===== src/rtl/alu_arbiter.sv =====
// -----------------------------------------------------------------------------
// alu_arbiter
//   Shares one external combinational ALU between two requesters.
//   A request is granted in IDLE (round-robin on a tie), its operands are
//   registered and presented to the ALU for one EXEC cycle, the ALU outputs
//   are captured, and the response is held in RESP until the granted
//   requester accepts it.
//
// Handshake rule (both request and response channels): a transfer happens on
// a rising clk edge where valid and ready of the same bit are both 1. Valid
// and ready are independent of each other's value on the same bit.
//
// Ports
//   clk, rst_n                 clock, asynchronous active-low reset
//   i_req_valid[1:0]           request strobe per requester
//   o_req_ready[1:0]           request accept per requester (IDLE winner only)
//   i_req{0,1}_a/_b[W-1:0]     operands per requester
//   i_req{0,1}_op[1:0]         opcode per requester (not decoded here)
//   o_rsp_valid[1:0]           response strobe, only the granted bit
//   i_rsp_ready[1:0]           response accept; non-granted bit ignored
//   o_rsp_result[W-1:0]        captured ALU result
//   o_rsp_overflow, o_rsp_zero captured ALU flags
//   o_alu_a/_b[W-1:0], o_alu_op[1:0]  registered operands to the ALU
//   i_alu_result[W-1:0], i_alu_overflow, i_alu_zero  ALU outputs
//   o_busy                     high whenever not IDLE
//   o_op_count[7:0]            completed operations, wraps at 255
//   o_state[1:0]               FSM state for debug (0 IDLE, 1 EXEC, 2 RESP)
// -----------------------------------------------------------------------------
module alu_arbiter #(
  parameter int W = 4
) (
  input  logic         clk,
  input  logic         rst_n,
  input  logic [1:0]   i_req_valid,
  output logic [1:0]   o_req_ready,
  input  logic [W-1:0] i_req0_a,
  input  logic [W-1:0] i_req0_b,
  input  logic [1:0]   i_req0_op,
  input  logic [W-1:0] i_req1_a,
  input  logic [W-1:0] i_req1_b,
  input  logic [1:0]   i_req1_op,
  output logic [1:0]   o_rsp_valid,
  input  logic [1:0]   i_rsp_ready,
  output logic [W-1:0] o_rsp_result,
  output logic         o_rsp_overflow,
  output logic         o_rsp_zero,
  output logic [W-1:0] o_alu_a,
  output logic [W-1:0] o_alu_b,
  output logic [1:0]   o_alu_op,
  input  logic [W-1:0] i_alu_result,
  input  logic         i_alu_overflow,
  input  logic         i_alu_zero,
  output logic         o_busy,
  output logic [7:0]   o_op_count,
  output logic [1:0]   o_state
);

  typedef enum logic [1:0] {
    S_IDLE = 2'd0,
    S_EXEC = 2'd1,
    S_RESP = 2'd2
  } state_t;

  state_t       r_state;
  state_t       w_next;

  logic         r_last_grant;
  logic         r_gid;
  logic [W-1:0] r_a;
  logic [W-1:0] r_b;
  logic [1:0]   r_op;
  logic [W-1:0] r_res;
  logic         r_ovf;
  logic         r_zero;
  logic [7:0]   r_count;

  logic         w_grant_id;
  logic         w_accept;
  logic         w_rsp_done;

  // Winner among current requests; on a tie the one not served last wins.
  always_comb begin
    w_grant_id = 1'b0;
    case (i_req_valid)
      2'b01:   w_grant_id = 1'b0;
      2'b10:   w_grant_id = 1'b1;
      2'b11:   w_grant_id = ~r_last_grant;
      default: w_grant_id = 1'b0;
    endcase
  end

  // The winner's ready is always 1 in IDLE, so any valid request is accepted.
  assign w_accept   = (r_state == S_IDLE) && (|i_req_valid);
  assign w_rsp_done = (r_state == S_RESP) && i_rsp_ready[r_gid];

  // ---------------------------------------------------------------- state reg
  always_ff @(posedge clk or negedge rst_n) begin
    if (!rst_n) begin
      r_state <= S_IDLE;
    end else begin
      r_state <= w_next;
    end
  end

  // ---------------------------------------------------------------- next state
  always_comb begin
    w_next = r_state;
    case (r_state)
      S_IDLE:  if (w_accept) w_next = S_EXEC;
      S_EXEC:  w_next = S_RESP;
      S_RESP:  if (w_rsp_done) w_next = S_IDLE;
      default: w_next = S_IDLE;
    endcase
  end

  // ---------------------------------------------------------------- outputs
  // o_req_ready is gated by rst_n so it drops immediately while reset is
  // held even if requests are pending in IDLE.
  always_comb begin
    o_req_ready = 2'b00;
    o_rsp_valid = 2'b00;
    o_busy      = 1'b0;
    case (r_state)
      S_IDLE: begin
        if (rst_n && (|i_req_valid)) o_req_ready[w_grant_id] = 1'b1;
      end
      S_EXEC: begin
        o_busy = 1'b1;
      end
      S_RESP: begin
        o_busy             = 1'b1;
        o_rsp_valid[r_gid] = 1'b1;
      end
      default: begin
        o_busy = 1'b1;
      end
    endcase
  end

  // ---------------------------------------------------------------- datapath
  always_ff @(posedge clk or negedge rst_n) begin
    if (!rst_n) begin
      r_last_grant <= 1'b1;
      r_gid        <= 1'b0;
      r_a          <= '0;
      r_b          <= '0;
      r_op         <= 2'b00;
      r_res        <= '0;
      r_ovf        <= 1'b0;
      r_zero       <= 1'b0;
      r_count      <= 8'd0;
    end else begin
      if (w_accept) begin
        r_gid <= w_grant_id;
        r_a   <= w_grant_id ? i_req1_a  : i_req0_a;
        r_b   <= w_grant_id ? i_req1_b  : i_req0_b;
        r_op  <= w_grant_id ? i_req1_op : i_req0_op;
      end
      if (r_state == S_EXEC) begin
        r_res  <= i_alu_result;
        r_ovf  <= i_alu_overflow;
        r_zero <= i_alu_zero;
      end
      if (w_rsp_done) begin
        r_last_grant <= r_gid;
        r_count      <= r_count + 8'd1;
      end
    end
  end

  assign o_alu_a        = r_a;
  assign o_alu_b        = r_b;
  assign o_alu_op       = r_op;
  assign o_rsp_result   = r_res;
  assign o_rsp_overflow = r_ovf;
  assign o_rsp_zero     = r_zero;
  assign o_op_count     = r_count;
  assign o_state        = r_state;

endmodule

===== config.mk =====
export PLATFORM = ihp-sg13g2
export DESIGN_NAME = alu_arbiter
export DESIGN_NICKNAME = d
export VERILOG_FILES = /design/src/rtl/alu_arbiter.sv
export SDC_FILE = /design/constraint.sdc
export NUM_CORES = 1
export LEC_CHECK = 0
export ABC_AREA = 1
export BUFFER_PORTS_ARGS = -buffer_cell sg13g2_buf_2
export CAP_MARGIN = 10
export CORE_MARGIN = 24
export CORE_UTILIZATION = 50
export DETAILED_ROUTE_END_ITERATION = 6
export PLACE_DENSITY = 0.9
export SYNTH_ARGS = -nofsm -noshare
export SYNTH_HDL_FRONTEND = slang
export SYNTH_SLANG_ARGS = --single-unit

===== constraint.sdc =====
create_clock -name clk -period 2.79 [get_ports clk]
set_clock_uncertainty 0.15 [all_clocks]
set_input_delay 0.558 -clock clk [delete_from_list [all_inputs] [get_ports clk]]
set_output_delay 0.558 -clock clk [all_outputs]
set_load 0.1 [all_outputs]

==> summary.md, run 1 <==
| Metric | Value |
|---|---|
| Status | `complete, no violations` |
| Xor/xnor cell area share of the yosys netlist | `2.45%` |
| CP Max Fanout | `8` |
| Top cell type's share of synthesized area | `58.0%` |
| Fin Setup TNS | `0 ns` |
| Min cycle time layout | `2.05 ns` |
| Cell taking the most area after synthesis | `dfrbpq_1` |
| Maximum clock path buffer count | `2` |
| CTS sink cnt | `28` |
| Final worst-path cycle share | `73.4%` |
| Post-synth top flop | `dfrbpq_1` |
| Die height | `117 µm` |
| Buf/Inv on CP | `3` |
| VDD IR max | `5450 µV` |
| Pin slew with the least headroom to its limit | `0.273 ns` |
| Die area | `13600 µm²` |
| 1st-iter DRT viols | `49` |
| Largest net degree at the start of global routing | `9` |
| Initial Utilization | `53.6%` |
| Worst Setup Start Kind | `primary input` |
| RePlAce Congestion | `0.595` |
| CTS Root Cell | `buf_2` |
| NumNets Final | `244` |
| Worst reg2reg path depth | `7` |
| Multiplexer share of the synthesized area | `4.60%` |
| YS warnings | `1` |
| Worst-path clk slew | `0.07 ns` |
| Compound-Gate Fraction of Synth Area | `12.1%` |
| CP Depth | `6` |
| Total leakage power | `105 nW` |
| Max Cap Viol | `0` |
| #FFs+latches synth | `28` |
| CP required | `2.08 ns` |
| # port buffers | `62` |
| Worst-skew pair later-pin latency | `0.20 ns` |
| Pins over their fanout limit | `0` |
| Top post-synthesis cells by area | `dfrbpq_1 58%, nand2_1 8.0%, inv_1 5.5%, a21oi_1 5.4%, mux2_1 4.6%` |
| Synth top cells by count | `28 x dfrbpq_1, 26 x nand2_1, 24 x inv_1` |
| Site row count | `17` |
| CP max-delay cell | `a21oi_1` |
| Seq/Total Area, Yosys | `58.0%` |
| Crit. End Element | `output port` |
| # diodes | `0` |
| Initial antenna violation count | `0` |
| Worst EP arrival | `1.34 ns` |
| Post-CTS setup buffer count | `0` |
| Placeable Area | `4410 µm²` |
| Unrepaired setup endpoints after global routing | `no` |
| 1st-pass router iterations | `4` |
| Final Max Slew Viols | `0` |
| CTS tree | `built` |
| CP Cell Sequence | `buf_2 -> inv_1 -> a21oi_1 -> nand2_1 -> nor2_1 -> buf_2` |
| Routed WL | `5280 µm` |
| DRC | `0` |
| Setup ws final | `0.742 ns` |
| Mapped Area | `2370 µm²` |
| CTS buffer count | `5` |
| Synth Net Count | `171` |
| WHS Path Cells | `2` |
| Delay-heaviest family, CP | `buffers and inverters` |
| Pwr Density | `685 nW/µm²` |
| Die Wd | `117 µm` |
| DP Wirelength | `4490 µm` |
| Post-cts sizing count | `0` |
| Global-route total usage across every layer | `5.28%` |
| GR Overflow Total | `0` |
| Gate Count Post-Synth | `139` |
| Average cell area after synthesis | `17.0 µm²` |
| Synthesis-to-finish area growth | `25.8%` |
| Distinct cells, synth | `21` |
| Relative slew slack | `89.1%` |
| Vias/cell | `5.24` |
| Vias in the first global route | `1189` |
| Global-route wire length before repair | `7850 µm` |
| Dpl ws | `0.769 ns` |
| Most common cell in the netlist | `dfrbpq_1` |
| Most frequent CP cell | `buf_2` |
| Total number of vias | `1101` |
| Fin. Hold Viols | `0` |
| IO Count | `63` |
| Simple-gate share of the synthesized area | `14.5%` |
| Kind of critical path | `in -> out` |
| Tap Cells | `0` |
| Highest clock rate | `488 MHz` |
| Post-route ant nets | `0` |
| Setup violators final | `0` |
| Hold_buf cts | `0` |
| Average wire per standard cell | `25.1 µm` |
| Worst min path class | `reg -> reg` |
| Largest family of logic cells by synthesized area | `simple AND/OR/NAND/NOR gates` |
| Delay of the slowest critical-path stage | `0.23 ns` |
| H-tree depth | `2` |
| Total placed cells including tap cells | `205` |
| Share of cells above drive strength 1 | `34.3%` |
| Final Non-Filler Cells | `210` |
-- worst paths after layout --
path,slack (ns),to,from
min reg2reg,0.16,o_alu_b[1],o_alu_b[1]
max in group asynchronous,1.50,r_gid,rst_n
min,0.16,o_alu_b[1],o_alu_b[1]
min in group asynchronous,0.44,o_rsp_result[1],rst_n
max,0.74,o_req_ready[1],i_req_valid[1]
max reg2reg,1.50,o_op_count[3],o_state[1]
-- sequential cells by signal, indices dropped and copies added (netlist names) --
signal          count
o_alu_b             4
r_last_grant        1
o_op_count          8
o_rsp_zero          1
o_alu_a             4
o_state             2
r_gid               1
o_rsp_result        4
o_rsp_overflow      1
o_alu_op            2
-- final cells by class --
cell class | count | area [µm²]
clock buffers | 5 | 45.4
flip-flops and latches | 28 | 1370
fillers | 227 | 1440
multi-input cells | 82 | 797
inverters | 25 | 142
repair buffers | 70 | 621
-- worst register-to-register path, stage by stage, from the launching register on --
cell	delay [ns]
dfrbpq_1	0.25
inv_4	0.04
nor2_2	0.07
nand3_1	0.15
nand2_2	0.12
buf_1	0.18
nand2_1	0.11
xnor2_1	0.11
-- placed cells by master (no fill, tap or decap) --
master    netlist  layout
nor2_2          2       2
nor2b_1         2       2
o21ai_1         4       4
a22oi_1        10      10
mux2_1          6       6
nand3_1         6       6
nand2_2         1       1
inv_1          24      24
buf_2           2      67
xor2_1          1       1
inv_4           1       1
a21oi_1        14      14
dfrbpq_1       28      28
nor3_1          1       1
buf_1           0       8
nand4_1         1       1
nor2_1          4       4
a21oi_2         1       1
xnor2_1         3       3
nand2_1        26      26
-- where the power goes --
group          switching, W  total [W]  internal, W
Clock             0.0000736   0.000110    0.0000361
Combinational      0.000847    0.00107     0.000226
Sequential        0.0000726   0.000856     0.000783
-- cell families (layout without fill, tap and decap cells) --
logic type	count (synthesis)	in the layout
buffers and inverters	29	100
AND/OR/NAND/NOR	43	43
multiplexers	6	6
flip-flops	28	28
AO/OA/AOI/OAI	29	29
XOR/XNOR	4	4
-- routing by layer --
| metal | vias to the layer above | wire length (µm) | GRT usage, % |
|---|---|---|---|
| Metal1 | 616 | - | - |
| Metal2 | 476 | 2420 | 10.7 |
| Metal3 | 9 | 2840 | 10.4 |
| Metal4 | 0 | 21 | 0 |
| Metal5 | - | 0 | 0 |
-- metrics by stage --
stage / power (W) / hold WS [ns] / cell area, µm² / util [%]
after floorplan: 0.00173 / 0.129 / 2370 / -
after global placement: 0.00194 / 0.138 / 2930 / 66.4
after detailed placement: 0.00195 / 0.144 / 2930 / 66.4
after CTS: 0.00205 / 0.162 / 2980 / 67.5
after global routing: 0.00213 / 0.178 / 2980 / 67.5
final: 0.00204 / 0.159 / 2980 / 67.5
(Power assumes the default switching activity.)
==> run 2, diff against run 1 <==
--- a/config.mk
+++ b/config.mk
@@ -9,9 +9,9 @@
 export BUFFER_PORTS_ARGS = -buffer_cell sg13g2_buf_2
 export CAP_MARGIN = 10
 export CORE_MARGIN = 24
-export CORE_UTILIZATION = 50
+export CORE_UTILIZATION = 43
 export DETAILED_ROUTE_END_ITERATION = 6
-export PLACE_DENSITY = 0.9
+export PLACE_DENSITY = 0.82
 export SYNTH_ARGS = -nofsm -noshare
 export SYNTH_HDL_FRONTEND = slang
 export SYNTH_SLANG_ARGS = --single-unit
==> constraint.sdc (replaced) <==
create_clock -name clk -period 1.8 [get_ports clk]
set_clock_uncertainty 0.15 [all_clocks]
set_input_delay 0.36 -clock clk [delete_from_list [all_inputs] [get_ports clk]]
set_output_delay 0.36 -clock clk [all_outputs]
set_load 0.1 [all_outputs]
==> run 2 against run 1 <==
  * Clock-buffer cell count is 2 higher
  * Design area is 2.3% higher
  * Die area is 9.4% higher
  * Wire length hardly changed
  * Sequential power is 57% higher
  * Highest routed layer unchanged
==> summary.md, run 2 (synthesized netlist as in run 1, its figures left out) <==
| Metric | Value |
|---|---|
| Max reg flops | `8 (unchanged)` |
| # diodes | `0 (unchanged)` |
| GR Overflow Total | `0 (unchanged)` |
| Clk network pwr share | `7.3% (+1.9 points)` |
| Highest clock rate | `619 MHz` |
| Dpl cell area | `2960 µm² (+0.93%)` |
| Hold_buf cts | `0 (unchanged)` |
| Final Max Slew Viols | `0 (unchanged)` |
| Global-route total usage across every layer | `4.89% (-0.39 points)` |
| Fill count | `268 (+18%)` |
| Pin slew with the least headroom to its limit | `0.277 ns (+0.00347 ns)` |
| Post-route ant nets | `0 (unchanged)` |
| CTS Root Cell | `buf_4` |
| WHS Path Cells | `2 (unchanged)` |
| Die Wd | `122 µm (+4.6%)` |
| 1st-iter DRT viols | `35 (-29%)` |
| Post-CTS setup buffer count | `0 (unchanged)` |
| 1st-pass router iterations | `4 (unchanged)` |
| Metal4 Wirelength | `16 µm (-24%)` |
| Min cycle time layout | `1.61 ns` |
| Pwr Density | `1070 nW/µm² (+56%)` |
| Total leakage power | `143 nW (+35%)` |
| Die height | `122 µm (+4.6%)` |
| WL Metal2 | `2210 µm (-8.5%)` |
| CTS buffer count | `5 (unchanged)` |
| Vias/cell | `5.23 (-0.33%)` |
| Relative slew slack | `89.0% (-0.14 points)` |
| FF-to-FF End | `o_alu_op[1]` |
| Logic gate share of total power | `51.6% (-1.1 points)` |
| Synthesis-to-finish area growth | `28.7%` |
| DRC | `0 (unchanged)` |
| H-tree depth | `2 (unchanged)` |
| Final Power | `0.00325 W (+59%)` |
| Finished layout cell area | `3040 µm² (+2.3%)` |
| Fin Setup TNS | `0 ns (unchanged)` |
| Crit. End Element | `output port` |
| Final worst-path cycle share | `89.7%` |
| Largest net degree at the start of global routing | `9 (unchanged)` |
| Tap Cells | `0 (unchanged)` |
| Vias in the first global route | `1151 (-3.2%)` |
| Die area | `14900 µm² (+9.4%)` |
| Placeable Area | `5030 µm² (+14%)` |
| Most common cell after layout, fill and taps aside | `buf_2` |
| Status | `complete, no violations` |
| Min Hold Slack | `0.152 ns (-0.00677 ns)` |
| Site row count | `18 (+1)` |
| Worst-path clk slew | `0.04 ns (-0.03 ns)` |
| Kind of critical path | `reg -> out` |
| Hold path start | `o_alu_b[1]` |
| Routed WL | `5270 µm (about the same)` |
| Sequential power share | `41.1% (-0.9 points)` |
| Max Cap Viol | `0 (unchanged)` |
| Worst reg2reg path depth | `7 (unchanged)` |
| Most frequent cells in the layout | `62 x buf_2, 26 x nand2_1, 26 x dfrbpq_1` |
| Fin. Hold Viols | `0 (unchanged)` |
| Worst min path class | `reg -> reg` |
| RR Startpoint | `r_last_grant` |
| Share of cells above drive strength 1 | `36.2% (+1.9 points)` |
| CTS tree | `built` |
| IO Count | `63 (unchanged)` |
| Total number of vias | `1113 (+1.1%)` |
| CP Max Fanout | `8 (unchanged)` |
| Global-route wire length before repair | `7520 µm (-4.1%)` |
| Initial antenna violation count | `0 (unchanged)` |
| Worst Setup Start Kind | `flop` |
| NumNets Final | `245 (+0.41%)` |
| CTS sink cnt | `28 (unchanged)` |
| Average wire per standard cell | `24.8 µm (-1.5%)` |
| Unrepaired setup endpoints after global routing | `no` |
| Switch share | `47.8% (-0.89 points)` |
| Initial Utilization | `47.0% (-6.6 points)` |
| Pins over their fanout limit | `0 (unchanged)` |
| Critical path origin | `o_state[1]` |
| DP Wirelength | `4450 µm (-0.99%)` |
| Maximum clock path buffer count | `2 (unchanged)` |
| RePlAce Congestion | `0.580 (-2.5%)` |
| VDD IR max | `7440 µV (+37%)` |
| Length of routed Metal3 wiring | `3050 µm (+7.3%)` |
| Hold path endpoint | `o_alu_b[1]` |
| Internal power | `0.00170 W (+62%)` |
| CP required | `1.29 ns (-0.79 ns)` |
| Setup violators final | `0 (unchanged)` |
| Switch Pwr | `0.00155 W (+56%)` |
| Worst-skew pair later-pin latency | `0.20 ns (about the same)` |
| R2R Setup Slk | `0.56 ns (-0.94 ns)` |
| Worst EP arrival | `1.10 ns (-0.24 ns)` |
| Post-cts sizing count | `0 (unchanged)` |
| # port buffers | `62 (unchanged)` |
==> run 2: cell types whose count changed in the layout (fill, tap and decap cells not counted), sizes merged <==
cell,previous run,this run
buf,75,78
==> run 2: layout make-up <==
| type | count | area, µm² | area share, % |
|---|---|---|---|
| Sequential cell | 28 | 1380 | 45.2 |
| Multi-Input combinational cell | 82 | 807 | 26.5 |
| Timing Repair Buffer | 71 | 628 | 20.6 |
| Inverter | 25 | 147 | 4.83 |
| Clock buffer | 7 | 87.1 | 2.86 |
==> run 2: worst max path at each step <==
stage               slack [ns]  cells after the start             end
floorplan                -0.05                      6  o_req_ready[0]
global placement          0.30                      6  o_req_ready[0]
detailed placement        0.26                      6  o_req_ready[0]
CTS                       0.17                      6  o_req_ready[0]
global route              0.08                      6  o_req_ready[0]
finish                    0.19                      6  o_req_ready[0]
==> run 2: metal layers <==
metal	vias up	global-route usage (%)	part of all wire, %
Metal3	5	9.76	58
Metal5	-	0	0
Metal4	0	0	0.30
Metal1	623	-	-
Metal2	485	9.72	42
==> run 2: worst max-delay path, stage by stage, from the launching register on <==
cell	delay (ns)
dfrbpq_2	0.21
nor2_2	0.10
inv_4	0.04
a21oi_2	0.08
inv_1	0.13
nor3_2	0.11
buf_2	0.23
==> run 2: metrics by stage <==
step                instances  setup slack, ns  util [%]
floorplan                 139          -0.0519         -
global placement          206            0.299      58.8
detailed placement        206            0.265      58.8
CTS                       213            0.173      60.5
global route              213           0.0807      60.5
finish                    213            0.185      60.5
==> run 2: power groups by stage <==
stage / Combinational [W] / Clock (W) / Sequential, W
5_1_grt: 0.00176 / 0.000268 / 0.00136
2_1_floorplan: 0.000512 / 0 / 0.00219
3_3_place_gp: 0.00168 / 0 / 0.00134
3_5_place_dp: 0.00169 / 0 / 0.00134
6_report: 0.00168 / 0.000238 / 0.00134
4_1_cts: 0.00169 / 0.000245 / 0.00134
==> run 3, diff against run 2 <==
--- a/config.mk
+++ b/config.mk
@@ -6,12 +6,13 @@
 export NUM_CORES = 1
 export LEC_CHECK = 0
 export ABC_AREA = 1
+export ABC_CLOCK_PERIOD_IN_PS = 1800
 export BUFFER_PORTS_ARGS = -buffer_cell sg13g2_buf_2
 export CAP_MARGIN = 10
 export CORE_MARGIN = 24
 export CORE_UTILIZATION = 43
 export DETAILED_ROUTE_END_ITERATION = 6
-export PLACE_DENSITY = 0.82
+export PLACE_DENSITY = 0.76
 export SYNTH_ARGS = -nofsm -noshare
 export SYNTH_HDL_FRONTEND = slang
 export SYNTH_SLANG_ARGS = --single-unit
==> run 3 against run 2 <==
  * Cell count is 0.47% higher
  * Register-to-register slack worse by 0.15 ns
  * First-iteration DRC count grew to 2.7 times the previous value
  * Clock power is 3% higher
  * Sequential share of layout area is 0.85 points lower
  * Die area stayed put
  * Power is 1.3% higher
  * Non-clock buffer count is 1 higher
  * Sequential cell count stayed put
==> summary.md, run 3 (synthesized netlist as in run 1, its figures left out) <==
| Metric | Value |
|---|---|
| CP required | `1.29 ns (about the same)` |
| Post-cts sizing count | `0 (unchanged)` |
| Delay of the slowest critical-path stage | `0.28 ns (+0.05 ns)` |
| Synthesis-to-finish area growth | `31.1%` |
| Vias/cell | `5.37 (+2.8%)` |
| Worst-path clk slew | `0.05 ns (about the same)` |
| H-tree depth | `2 (unchanged)` |
| Final Max Slew Viols | `0 (unchanged)` |
| Maximum clock path buffer count | `2 (unchanged)` |
| Pwr Density | `1060 nW/µm² (-0.58%)` |
| Post-Route Utilization | `61.7% (+1.2 points)` |
| Global-route wire length before repair | `8140 µm (+8.1%)` |
| 1st-iter DRT viols | `94 (+170%)` |
| VDD IR max | `5740 µV (-23%)` |
| Crit. End Element | `output port` |
| Most common cell after layout, fill and taps aside | `buf_2` |
| 1st-pass router iterations | `4 (unchanged)` |
| Delay-heaviest family, CP | `compound AO/OA/AOI/OAI gates` |
| Fill count | `275 (+2.6%)` |
| Worst reg2reg path depth | `7 (unchanged)` |
| FF-to-FF End | `o_alu_a[1]` |
| CTS buffer count | `5 (unchanged)` |
| Max Cap Viol | `0 (unchanged)` |
| CP max-delay cell | `a21oi_1` |
| Max reg flops | `8 (unchanged)` |
| Fin. Hold Viols | `0 (unchanged)` |
| # port buffers | `62 (unchanged)` |
| Tap Cells | `0 (unchanged)` |
| Min cycle time layout | `1.65 ns (+0.0386 ns)` |
| CP Max Fanout | `8 (unchanged)` |
| Largest net degree at the start of global routing | `9 (unchanged)` |
| Global-route total usage across every layer | `5.26% (+0.37 points)` |
| Status | `complete, no violations` |
| WHS Path Cells | `2 (unchanged)` |
| Total leakage power | `138 nW (-3.0%)` |
| CTS tree | `built` |
| CTS Root Cell | `buf_4` |
| Worst min path class | `reg -> reg` |
| Kind of critical path | `in -> out` |
| Average wire per standard cell | `26.5 µm (+7.0%)` |
| Worst Setup Start Kind | `primary input` |
| R2R Setup Slk | `0.41 ns (-0.15 ns)` |
| Highest clock rate | `605 MHz (-2.3%)` |
| Initial antenna violation count | `0 (unchanged)` |
| Setup violators final | `0 (unchanged)` |
| Vias in the first global route | `1239 (+7.6%)` |
| Metal4 Wirelength | `60 µm (+280%)` |
| Unrepaired setup endpoints after global routing | `no` |
| GR Overflow Total | `0 (unchanged)` |
| RR Startpoint | `r_last_grant` |
| Site row count | `18 (unchanged)` |
| Most frequent cells in the layout | `60 x buf_2, 26 x nand2_1, 26 x dfrbpq_1` |
| Hold path start | `o_alu_op[1]` |
| Pin slew with the least headroom to its limit | `0.333 ns (+0.0559 ns)` |
| Routed WL | `5670 µm (+7.5%)` |
| DRC | `0 (unchanged)` |
| Placeable Area | `5030 µm² (unchanged)` |
| DP Wirelength | `4730 µm (+6.3%)` |
| CTS sink cnt | `28 (unchanged)` |
| Share of cells above drive strength 1 | `36.0% (-0.17 points)` |
| IO Count | `63 (unchanged)` |
| Length of routed Metal3 wiring | `3020 µm (-0.85%)` |
| Total number of vias | `1150 (+3.3%)` |
| Die height | `122 µm (unchanged)` |
| Final worst-path cycle share | `91.8% (+2.1 points)` |
| Post-route ant nets | `0 (unchanged)` |
| Die Wd | `122 µm (unchanged)` |
| Post-CTS setup buffer count | `0 (unchanged)` |
| NumNets Final | `246 (+0.41%)` |
| WL Metal2 | `2580 µm (+17%)` |
| Hold path endpoint | `o_alu_op[1]` |
| # diodes | `0 (unchanged)` |
| Final Power | `0.00329 W (+1.3%)` |
| Initial Utilization | `47.0% (unchanged)` |
| RePlAce Congestion | `0.592 (+2.1%)` |
| Worst EP arrival | `1.14 ns (+0.04 ns)` |
| Buf/Inv on CP | `3 (unchanged)` |
| Hold_buf cts | `0 (unchanged)` |
| Die area | `14900 µm² (unchanged)` |
| Relative slew slack | `86.7% (-2.2 points)` |
| CP Cell Sequence | `buf_2 -> inv_1 -> a21oi_1 -> nand2_1 -> nor2_2 -> buf_8` |
| Worst-skew pair later-pin latency | `0.20 ns (about the same)` |
| Pins over their fanout limit | `0 (unchanged)` |
run 3: changes by cell type in the layout (fill, tap and decap cells not counted), sizes merged:
cell	change
buf	+1
run 3: final cells by class:
cell class | count | area (µm²) | area share [%]
multi-input combinational | 82 | 807 | 26.0
timing repair buffer | 72 | 686 | 22.1
sequential | 28 | 1380 | 44.3
clock buffer | 7 | 87.1 | 2.81
inverter | 25 | 147 | 4.74
run 3: per-stage QoR:
step           TNS, ns  instance area, µm²  cells  worst slack (ns)  hold WS [ns]
2_1_floorplan  -0.0519                2390    139           -0.0519         0.129
3_3_place_gp         0                3020    207             0.284         0.136
3_5_place_dp         0                3020    207             0.170         0.137
4_1_cts              0                3100    214             0.163         0.152
5_1_grt              0                3100    214            0.0493         0.174
6_report             0                3100    214             0.147         0.153
run 3: how the worst max path moves through the flow:
stage                   startpoint             end  slack (ns)  depth (start not counted)
finish              i_req_valid[1]  o_req_ready[1]        0.15                          6
CTS                 i_req_valid[1]  o_req_ready[1]        0.16                          6
global placement    i_req_valid[1]  o_req_ready[1]        0.28                          6
detailed placement  i_req_valid[1]  o_req_ready[1]        0.17                          6
floorplan               o_state[1]  o_req_ready[0]       -0.05                          6
global route          r_last_grant  o_req_ready[1]        0.05                          5
run 3: power by group:
part	switching [W]	total, W	internal [W]
clock	0.000130	0.000245	0.000115
sequential	0.000112	0.00134	0.00122
combinational	0.00134	0.00171	0.000377
run 3: worst register-to-register path, stage by stage (launching register included):
cell      delay, ns
dfrbpq_1       0.18
inv_1          0.05
a21oi_1        0.28
buf_1          0.21
inv_1          0.12
buf_1          0.13
a21oi_1        0.09
a22oi_1        0.06
run 3: routing by layer:
layer,vias up,GRT usage [%],share of wire [%]
Metal2,516,11.6,46
Metal1,621,-,-
Metal5,-,0,0
Metal4,0,0,1.1
Metal3,13,9.66,53
